==> src/rtl/demux_sched_pkg.sv <==
// Shared types and helpers for the demux burst scheduler and its arbiter.
package demux_sched_pkg;

  localparam int NUM_SINKS = 4;
  localparam int SEL_W     = 2;

  typedef enum logic {IDLE, GRANT} state_t;

  function automatic logic [NUM_SINKS-1:0] onehot(input logic [SEL_W-1:0] idx);
    onehot      = '0;
    onehot[idx] = 1'b1;
  endfunction

  // Lowest set bit wins; intended for one-hot inputs.
  function automatic logic [SEL_W-1:0] index(input logic [NUM_SINKS-1:0] oh);
    index = '0;
    for (int i = NUM_SINKS - 1; i >= 0; i--) begin
      if (oh[i]) index = SEL_W'(i);
    end
  endfunction

endpackage

==> src/rtl/rr_arbiter4.sv <==
// Combinational 4-way round-robin pick: searches ptr+1, ptr+2, ptr+3, ptr.
module rr_arbiter4
  import demux_sched_pkg::*;
(
  input  logic [NUM_SINKS-1:0] req,
  input  logic [SEL_W-1:0]     ptr,
  output logic [SEL_W-1:0]     gnt_idx,
  output logic                 gnt_any
);

  logic [SEL_W-1:0] cand;

  // Walk the order from lowest priority up so the highest-priority hit is written last.
  always_comb begin
    gnt_any = |req;
    gnt_idx = '0;
    cand    = '0;
    for (int i = NUM_SINKS; i >= 1; i--) begin
      cand = ptr + SEL_W'(i);
      if (req[cand]) gnt_idx = cand;
    end
  end

endmodule

==> src/rtl/demux_burst_scheduler.sv <==
// Round-robin burst scheduler driving a 1-to-4 demux select/enable and the source handshake.
module demux_burst_scheduler
  import demux_sched_pkg::*;
#(
  parameter int BURST = 4,
  localparam int CNT_W = $clog2(BURST + 1)
) (
  input  logic                 clk,
  input  logic                 rst,
  input  logic [NUM_SINKS-1:0] req,
  input  logic                 in_valid,
  output logic                 in_ready,
  output logic [SEL_W-1:0]     S,
  output logic                 En,
  output logic [NUM_SINKS-1:0] grant,
  output logic [NUM_SINKS-1:0] out_valid,
  output logic                 busy
);

  // Handshake: a bit moves from source to sink S exactly in cycles where
  // in_valid && in_ready; in_ready follows the granted sink's req with no delay.

  state_t           state;
  logic [CNT_W-1:0] cnt;
  logic [SEL_W-1:0] ptr;
  logic [SEL_W-1:0] arb_idx;
  logic             arb_any;
  logic             beat;

  rr_arbiter4 u_arb (
    .req     (req),
    .ptr     (ptr),
    .gnt_idx (arb_idx),
    .gnt_any (arb_any)
  );

  assign in_ready  = (state == GRANT) && req[S];
  assign beat      = in_valid && in_ready;
  assign out_valid = grant & {NUM_SINKS{beat}};

  always_ff @(posedge clk) begin
    if (rst) begin
      state <= IDLE;
      En    <= 1'b1;
      S     <= '0;
      grant <= '0;
      busy  <= 1'b0;
      cnt   <= '0;
      ptr   <= SEL_W'(NUM_SINKS - 1);
    end else begin
      case (state)
        IDLE: begin
          if (arb_any) begin
            S     <= arb_idx;
            grant <= onehot(arb_idx);
            En    <= 1'b0;
            busy  <= 1'b1;
            cnt   <= '0;
            ptr   <= arb_idx;
            state <= GRANT;
          end
        end
        GRANT: begin
          // Stalls simply hold everything; the burst only closes on its last beat.
          if (beat) begin
            if (cnt == CNT_W'(BURST - 1)) begin
              state <= IDLE;
              En    <= 1'b1;
              grant <= '0;
              busy  <= 1'b0;
              cnt   <= '0;
            end else begin
              cnt <= cnt + CNT_W'(1);
            end
          end
        end
        default: state <= IDLE;
      endcase
    end
  end

endmodule

==> config.mk <==
export PLATFORM = ihp-sg13g2
export DESIGN_NAME = demux_burst_scheduler
export DESIGN_NICKNAME = d
export VERILOG_FILES = /design/src/rtl/demux_sched_pkg.sv /design/src/rtl/rr_arbiter4.sv /design/src/rtl/demux_burst_scheduler.sv
export SDC_FILE = /design/constraint.sdc
export NUM_CORES = 1
export LEC_CHECK = 0
export BUFFER_PORTS_ARGS = -buffer_cell sg13g2_buf_4
export CAP_MARGIN = 30
export CORE_AREA = 25 25 88 91
export DETAILED_ROUTE_END_ITERATION = 16
export DIE_AREA = 0 0 113 116
export PLACE_DENSITY = 0.58
export SYNTH_ARGS = -nofsm -noshare
export SYNTH_HDL_FRONTEND = slang
export SYNTH_SLANG_ARGS = --single-unit
==> constraint.sdc <==
create_clock -name clk -period 1.6 [get_ports clk]
set_input_delay 0.48 -clock clk [delete_from_list [all_inputs] [get_ports clk]]
set_output_delay 0.48 -clock clk [all_outputs]
set_load 0.02 [all_outputs]
==> flow_summary.toml, run 1 <==
[hold_path]
worstHoldPathCells = 2
holdPathEnd = "cnt[2]"
hp-class = "reg -> reg"
hp-start = "cnt[2]"

[cts]
cts-hold-fix-buffers = 0
clk_path_buf_depth = 2
ctsHtreeMaxLevel = 1
clock_latency_ns = 0.18
root_buffer = "buf_2"
cts_buffers = 3
path_clk_slew_ns = 0.07
cts_tree = "built"
clock_sinks = 14

[synth]
seq_area_frac_synth_pct = 47.0
syn_area_mm2 = 0.00146
synth.area.top_cells = "dfrbpq_1 47%, a21oi_1 11%, nand2_1 6.0%"
yosys.cell_types.count = 23
ys_seq_elements = 14
synth_top_area_share_pct = 47.0
avgSynthCellArea_um2 = 15.4
synth_warnings = 1
yosys.area.top_type = "dfrbpq_1"
syn_inst = 95

[placed_design]
gp_congestion = 0.498
io_buffer_count = 19
placed_cells = 134
place_ws_ns = -0.0534
dp_hpwl_um = 2310

[worst_setup_path]
path_max_fanout = 5
worstReg2RegEnd = "En"
r2r_setup_slack_ns = 0.34
cp-start-kind = "input port"
cp-end-kind = "output port"
crit_required_ns = 1.12
crit_arrival_ns = 1.12
r2r_cells = 9
worstSetupPathType = "in -> out"
r2r_start = "S[1]"

[sta]
fin_crit_sh_pct = 99.9
rsz0062_at_grt = "yes"
finalHoldViolCount = 0
clock_skew_ns = 0.00543
slew_violations = 0
slew_headroom_pct = 86.1
drv_fanout = 0
max_freq_ghz = 0.626
fin_crit_ns = 1.60
setup_ws_ns = 0.00131
finalSetupViolCount = 0
worst_pin_slew_ns = 0.348

[detailed_routing]
drtIter0Drc = 75
drt-wirelength-per-cell_um = 20.4
wl_um = 2850
drc_errors = 0
dr.pass1.iters = 4
num_vias = 747
ant_nets = 0
vias_per_cell = 5.34

[global_routing]
grtUsageTotal_pct = 3.20
grt-busiest-layer = "Metal2"
globalRoutemetal4Util_pct = 0
grt_use_metal2_pct = 7.74
grt_max_degree = 9
grt_pass1_wl_um = 4690
antenna_found_initial = 0
grt-ovfl-total = 0
grt_pass1_vias = 786
gr-usage-metal3_pct = 5.29

[pwr]
powerDensity_mw_per_mm2 = 385
pwr-share-clk_pct = 14.1
leakage_nw = 136
p_sw_w = 0.000156
peakVddDrop_uv = 2550
switching_share_pct = 20.4
pwr-share-seq_pct = 66.7
p_int_w = 0.000607
combPwrFrac_pct = 19.2

[floorplan]
die_h_um = 116
core-area_mm2 = 0.00401
io_pins = 20
n_tap_cell = 0
fp.dieW_um = 113
fp-row-count = 17
start_util_pct = 36.4
dieArea_mm2 = 0.0131

[status]
outcome = "completed"

[layout]
fin_nets = 149
final_cells = 140
antenna_cells = 0
area_delta_synth_final_pct = 35.9
layout-drive-gt1-share_pct = 17.1

[job]
drv_cap = 0
==> per-layer routing <==
layer,up-vias,wire (um)
Metal5,-,0
Metal4,0,36
Metal3,7,1310
Metal2,326,1510
Metal1,414,-
==> placed cells by master, fill, tap and decap left out, types with 2 or more instances in the layout <==
| cell type | n |
|---|---|
| dfrbpq_1 | 14 |
| a221oi_1 | 2 |
| tiehi | 14 |
| a22oi_1 | 2 |
| o21ai_1 | 3 |
| buf_2 | 3 |
| nand2_1 | 12 |
| nor2_1 | 8 |
| inv_1 | 4 |
| a21oi_1 | 17 |
| and2_1 | 6 |
| buf_4 | 11 |
| buf_1 | 14 |
| buf_8 | 7 |
| nor3_1 | 3 |
| nor2b_1 | 2 |
| nand3_1 | 3 |
| nand2b_1 | 7 |
==> critical path: stages <==
cell    delay [ns]
buf_16        0.05
mux4_1        0.16
and2_1        0.10
and2_2        0.13
and2_1        0.11
buf_8         0.08
==> through the flow <==
stage                     instance area [um2]  power, W  hold WS (ns)  util (%)  setup TNS (ns)
after global routing                     1980  0.000800         0.326      49.5          -0.187
final                                    1980  0.000764         0.298      49.5               0
after floorplan                          1550  0.000602         0.256         -               0
after detailed placement                 1840  0.000655         0.276      45.9          -0.203
after global placement                   1840  0.000652         0.271      45.9         -0.0936
after CTS                                1940  0.000767         0.301      48.3               0
==> synth_stat cells <==
cell / count
a22oi_1: 2
nor2b_1: 2
a221oi_1: 2
nand2b_1: 7
nand3_1: 3
or2_1: 1
buf_8: 2
inv_1: 4
nand3b_1: 1
nor2_1: 8
and2_1: 7
a21oi_1: 17
a21o_1: 1
nand2_1: 12
buf_2: 1
buf_4: 1
nor3_1: 3
tiehi: 1
dfrbpq_1: 14
mux4_1: 1
nor4_1: 1
o21ai_1: 3
a21o_2: 1
==> power by group through the flow <==
stage	clock [W]	combinational, W	sequential [W]
after detailed placement	0	0.000134	0.000520
final	0.000108	0.000146	0.000510
after CTS	0.000115	0.000143	0.000509
after global routing	0.000128	0.000161	0.000511
after floorplan	0	0.0000765	0.000525
after global placement	0	0.000132	0.000520
==> registers in the layout (all words and copies together), names as in the netlist <==
signal	count
En	1
S	2
grant	4
ptr	2
state	1
busy	1
cnt	3
==> final cells by class <==
class / count / area, um2
tie: 14 / 102
fill: 249 / 2020
clock buffer: 3 / 27.2
timing repair buffer: 33 / 472
multi-input combinational: 72 / 677
inverter: 4 / 21.8
sequential: 14 / 686
==> worst max path at each step <==
| stage | start | endpoint | slack, ns | cells after the start |
|---|---|---|---|---|
| 6_report | req[1] | out_valid[1] | 0.001 | 6 |
| 5_1_grt | req[1] | out_valid[3] | -0.05 | 6 |
| 4_1_cts | req[1] | out_valid[1] | 0.003 | 6 |
| 3_5_place_dp | req[1] | out_valid[0] | -0.05 | 6 |
| 3_3_place_gp | req[1] | out_valid[0] | -0.03 | 6 |
| 2_1_floorplan | req[1] | out_valid[0] | 0.05 | 4 |
==> logic make-up (layout without fill, tap and decap cells) <==
group,count (synthesis),after routing,share of synthesized area [%]
mux,1,1,2.61
compound gates,26,26,17.8
buf+inv,8,40,6.34
flops,14,14,47.0
simple gates,45,45,25.8
other cells,1,14,0.497
==> what timing repair did <==
item                                    CTS  global route
setup buffers                             2             1
pin swaps                                 2             1
endpoints found under the setup margin    4             4
gates resized for setup                   7             3
cloned                                    0             0
Power figures use the tool's default switching activity.
==> run 2, diff against run 1 <==
CTS_BUF_LIST = sg13g2_buf_16   (was unset)
==> run 2 against run 1 <==
  * Sequential cell count did not move
  * Setup slack improved by 0.00065 ns
  * Fmax barely moved
  * Largest power group unchanged
==> flow_summary.toml, run 2 (synthesis results as in run 1) <==
[sta]
worst_pin_slew_ns = 0.349
setup_ws_ns = 0.00196
slew_headroom_pct = 86.1
finalHoldViolCount = 0
rsz0062_at_grt = "yes"
setup_tns_ns = 0
clock_skew_ns = 0.000406
drv_fanout = 0
slew_violations = 0
finalSetupViolCount = 0
max_freq_ghz = 0.626
fin_crit_sh_pct = 99.9
fin_crit_ns = 1.60

[floorplan]
fp.dieW_um = 113
dieArea_mm2 = 0.0131
n_tap_cell = 0
core-area_mm2 = 0.00401
fp-row-count = 17
die_h_um = 116
start_util_pct = 36.4
io_pins = 20

[worst_setup_path]
crit_buf_inv = 2
worstReg2RegEnd = "En"
crit_chain = "buf_16, mux4_1, and2_1, and2_2, and2_1, buf_8"
crit_top_cell = "and2_1"
crit_slowest_cell = "mux4_1"
cp-end-kind = "output port"
cp-start-kind = "input port"
crit_required_ns = 1.12
slowest_delay_ns = 0.16
path_max_fanout = 5
r2r_cells = 9
worstSetupPathType = "in -> out"
cp.depth = 6
crit_arrival_ns = 1.12
crit_family = "simple AND/OR/NAND/NOR gates"
r2r_setup_slack_ns = 0.36
r2r_start = "S[1]"

[layout]
top_register = "grant"
largest_reg_flops = 4
final_cell_mix = "17 x a21oi_1, 14 x dfrbpq_1, 14 x tiehi, 14 x buf_1, 12 x nand2_1"
final_area_mm2 = 0.00209
mostFrequentLayoutCell = "a21oi_1"
layout-drive-gt1-share_pct = 17.1
area_delta_synth_final_pct = 43.4
fin_nets = 149
antenna_cells = 0
top_regs = "grant x4, cnt x3"

[placed_design]
io_buffer_count = 19
dp_hpwl_um = 2310
placed_area_mm2 = 0.00184
gp_congestion = 0.498
place_ws_ns = -0.0534

[cts]
clock_sinks = 14
ctsHtreeMaxLevel = 1
cts_buffers = 3
path_clk_slew_ns = 0.02
clock_latency_ns = 0.12
root_buffer = "buf_16"
cts_tree = "built"
cts-hold-fix-buffers = 0
clk_path_buf_depth = 2

[global_routing]
grt_max_degree = 9
grt-ovfl-total = 0
grt_pass1_wl_um = 4790
grt_pass1_vias = 790
grtUsageTotal_pct = 3.26
antenna_found_initial = 0

[hold_path]
hp-class = "reg -> reg"
hp-start = "cnt[2]"
holdPathEnd = "cnt[2]"
worstHoldPathCells = 2

[detailed_routing]
drt-wirelength-per-cell_um = 20.7
drc_errors = 0
wl_um = 2890
ant_nets = 0
num_vias = 759
vias_per_cell = 5.42
dr.pass1.iters = 4
drtIter0Drc = 62

[pwr]
peakVddDrop_uv = 4840
leakage_nw = 134
powerDensity_mw_per_mm2 = 493

[job]
drv_cap = 0

[status]
outcome = "completed"
## run 2: stage by stage
stage / total power, W / utilization, % / hold WS, ns / std cells
after floorplan: 0.000602 / - / 0.256 / 108
after detailed placement: 0.000655 / 45.9 / 0.276 / 134
after CTS: 0.00104 / 51.0 / 0.285 / 139
final: 0.00103 / 52.2 / 0.284 / 140
after global placement: 0.000652 / 45.9 / 0.271 / 134
after global routing: 0.00107 / 52.2 / 0.308 / 140
## run 2: worst max-delay path by stage
stage	end	slack, ns	from
after global placement	out_valid[0]	-0.03	req[1]
after floorplan	out_valid[0]	0.05	req[1]
after CTS	out_valid[1]	0.003	req[1]
after global routing	out_valid[3]	-0.05	req[1]
final	out_valid[1]	0.002	req[1]
after detailed placement	out_valid[0]	-0.05	req[1]
## run 2: final cells by class
cell class,instances,area (um2)
flip-flops and latches,14,686
fillers,237,1920
multi-input cells,72,677
inverters,4,21.8
tie cells,14,102
clock buffers,3,136
repair buffers,33,472
## run 2: repair_timing
item                       4_1_cts  5_1_grt
setup buffers                    2        1
gates resized for setup          7        3
pin swaps                        2        1
setup endpoints to repair        4        4
## run 2: where the power goes
group          internal (W)  total (W)  switching (W)
Sequential         0.000502   0.000517      0.0000147
Combinational     0.0000745   0.000147      0.0000722
Clock              0.000273   0.000368      0.0000951
Total              0.000849    0.00103       0.000182
## run 2: worst reg2reg max path: stages (launching register included)
cell and delay (ns):
dfrbpq_1 0.22, mux4_1 0.26, buf_1 0.07, buf_1 0.06, buf_1 0.06, nand3_1 0.08, buf_1 0.15, nor2_1 0.06
o21ai_1 0.10, nand2b_1 0.07
## run 2: per-layer routing
metal   track usage (%)  vias to the layer above  routed length (um)
Metal5                0                        -                   0
Metal4                0                        0                 105
Metal3             5.12                       13                1290
Metal2             8.19                      332                1500
Metal1                -                      414                   -
==> run 3, diff against run 2 <==
BUFFER_PORTS_ARGS = -buffer_cell sg13g2_buf_2   (was -buffer_cell sg13g2_buf_4)
==> run 3 against run 2 <==
  * Highest routed layer unchanged
  * Total power fell by 0.47%
  * Clock skew rose by 0.0013 ns
  * Via count fell by 2.4%
==> flow_summary.toml, run 3 (synthesis results as in run 1) <==
[detailed_routing]
dr.pass1.iters = 3
drtIter0Drc = 59
routed-wl-metal3_um = 1260
num_vias = 741
drt-metal2-wl_um = 1630
wl_um = 2910
vias_per_cell = 5.26
wl_metal4_um = 21
ant_nets = 0
drt-wirelength-per-cell_um = 20.6
drc_errors = 0

[worst_setup_path]
slowest_delay_ns = 0.16
path_max_fanout = 5
crit_top_cell = "and2_1"
cp-start-kind = "input port"
crit_family = "simple AND/OR/NAND/NOR gates"
crit_buf_inv = 2
crit_chain = "buf_16, mux4_1, and2_1, and2_2, and2_1, buf_2"
worstSetupPathType = "in -> out"
cp-end-kind = "output port"
r2r_start = "S[1]"
crit_arrival_ns = 1.10
crit_path_start = "req[1]"
crit_slowest_cell = "mux4_1"
crit_required_ns = 1.12

[sta]
rsz0062_at_grt = "yes"
fin_crit_sh_pct = 98.9
drv_fanout = 0
setup_tns_ns = 0
finalSetupViolCount = 0
fin_crit_ns = 1.58
clock_skew_ns = 0.00168
slew_headroom_pct = 88.3
hold_ws_ns = 0.280
worst_pin_slew_ns = 0.293
max_freq_ghz = 0.632
slew_violations = 0
finalHoldViolCount = 0

[cts]
clock_sinks = 14
root_buffer = "buf_16"
path_clk_slew_ns = 0.02
clk_path_buf_depth = 2
cts-hold-fix-buffers = 0
clock_latency_ns = 0.12
cts_tree = "built"
ctsHtreeMaxLevel = 1
cts_buffers = 3

[floorplan]
dieArea_mm2 = 0.0131
die_h_um = 116
start_util_pct = 36.4
io_pins = 20
core-area_mm2 = 0.00401
fp-row-count = 17
n_tap_cell = 0
fp.dieW_um = 113

[layout]
final_cell_mix = "17 x a21oi_1, 15 x buf_1, 14 x dfrbpq_1, 14 x tiehi"
area_delta_synth_final_pct = 38.8
largest_reg_flops = 4
fin_nets = 150
fillers = 238
top_regs = "grant x4, cnt x3"
final_area_mm2 = 0.00203
layout-drive-gt1-share_pct = 17.0
final_cells = 141
mostFrequentLayoutCell = "a21oi_1"
antenna_cells = 0
top_register = "grant"

[placed_design]
io_buffer_count = 19
placed_area_mm2 = 0.00174
gp_congestion = 0.498
dp_hpwl_um = 2270
placed_cells = 135

[status]
outcome = "completed"

[pwr]
powerDensity_mw_per_mm2 = 507
p_total_w = 0.00103
peakVddDrop_uv = 2010
leakage_nw = 138

[global_routing]
grt-ovfl-total = 0
grt_pass1_vias = 795
grtUsageTotal_pct = 3.15
grt_max_degree = 9
grt_pass1_wl_um = 4650
antenna_found_initial = 0

[hold_path]
hp-class = "reg -> reg"
hp-start = "cnt[2]"

[job]
drv_cap = 0
==> run 3: area by class of cell <==
| type | instances | area, um2 | area share [%] |
|---|---|---|---|
| Sequential cell | 14 | 686 | 33.8 |
| Multi-Input combinational cell | 72 | 677 | 33.4 |
| Timing Repair Buffer | 34 | 405 | 20.0 |
| Clock buffer | 3 | 136 | 6.71 |
| Tie cell | 14 | 102 | 5.01 |
| Inverter | 4 | 21.8 | 1.07 |
==> run 3: per-stage QoR <==
stage | setup WS (ns) | utilization [%]
2_1_floorplan | 0.0487 | -
3_3_place_gp | -0.0277 | 43.5
3_5_place_dp | -0.0414 | 43.5
4_1_cts | 0.00449 | 48.9
5_1_grt | -0.0610 | 50.5
6_report | 0.0170 | 50.5
==> run 3: where the power goes <==
group          internal (W)  total [W]  switching (W)
combinational     0.0000653   0.000138      0.0000723
sequential         0.000502   0.000515      0.0000136
clock              0.000273   0.000374       0.000100
total              0.000840    0.00103       0.000186
==> run 3: worst paths after layout <==
kind | to | slack (ns) | depth (start not counted)
min reg2reg | cnt[2] | 0.28 | 2
max reg2reg | grant[2] | 0.37 | 7
max | out_valid[1] | 0.02 | 6
min | cnt[2] | 0.28 | 2
==> run 3: repair_timing <==
| action | CTS | global route |
|---|---|---|
| resized for setup | 5 | 4 |
| setup endpoints to repair | 4 | 4 |
| setup buffers | 3 | 0 |
| gates cloned | 0 | 0 |
| pin swaps | 4 | 1 |
| hold endpoints to repair | 0 | 0 |
==> run 3: worst reg2reg max path: cells and delay by family, from the launching register on <==
kind / cells / stage delay [ns]
buffers and inverters: 2 / 0.13
AOI/OAI and AO/OA: 2 / 0.31
and+or+nand+nor: 2 / 0.26
DFF: 1 / 0.20
muxes: 1 / 0.22
==> run 3: routing by layer <==
| metal | global-route usage, % | share of wire [%] |
|---|---|---|
| Metal5 | 0 | 0 |
| Metal4 | 0 | 0.72 |
| Metal3 | 5.15 | 43 |
| Metal2 | 7.70 | 56 |
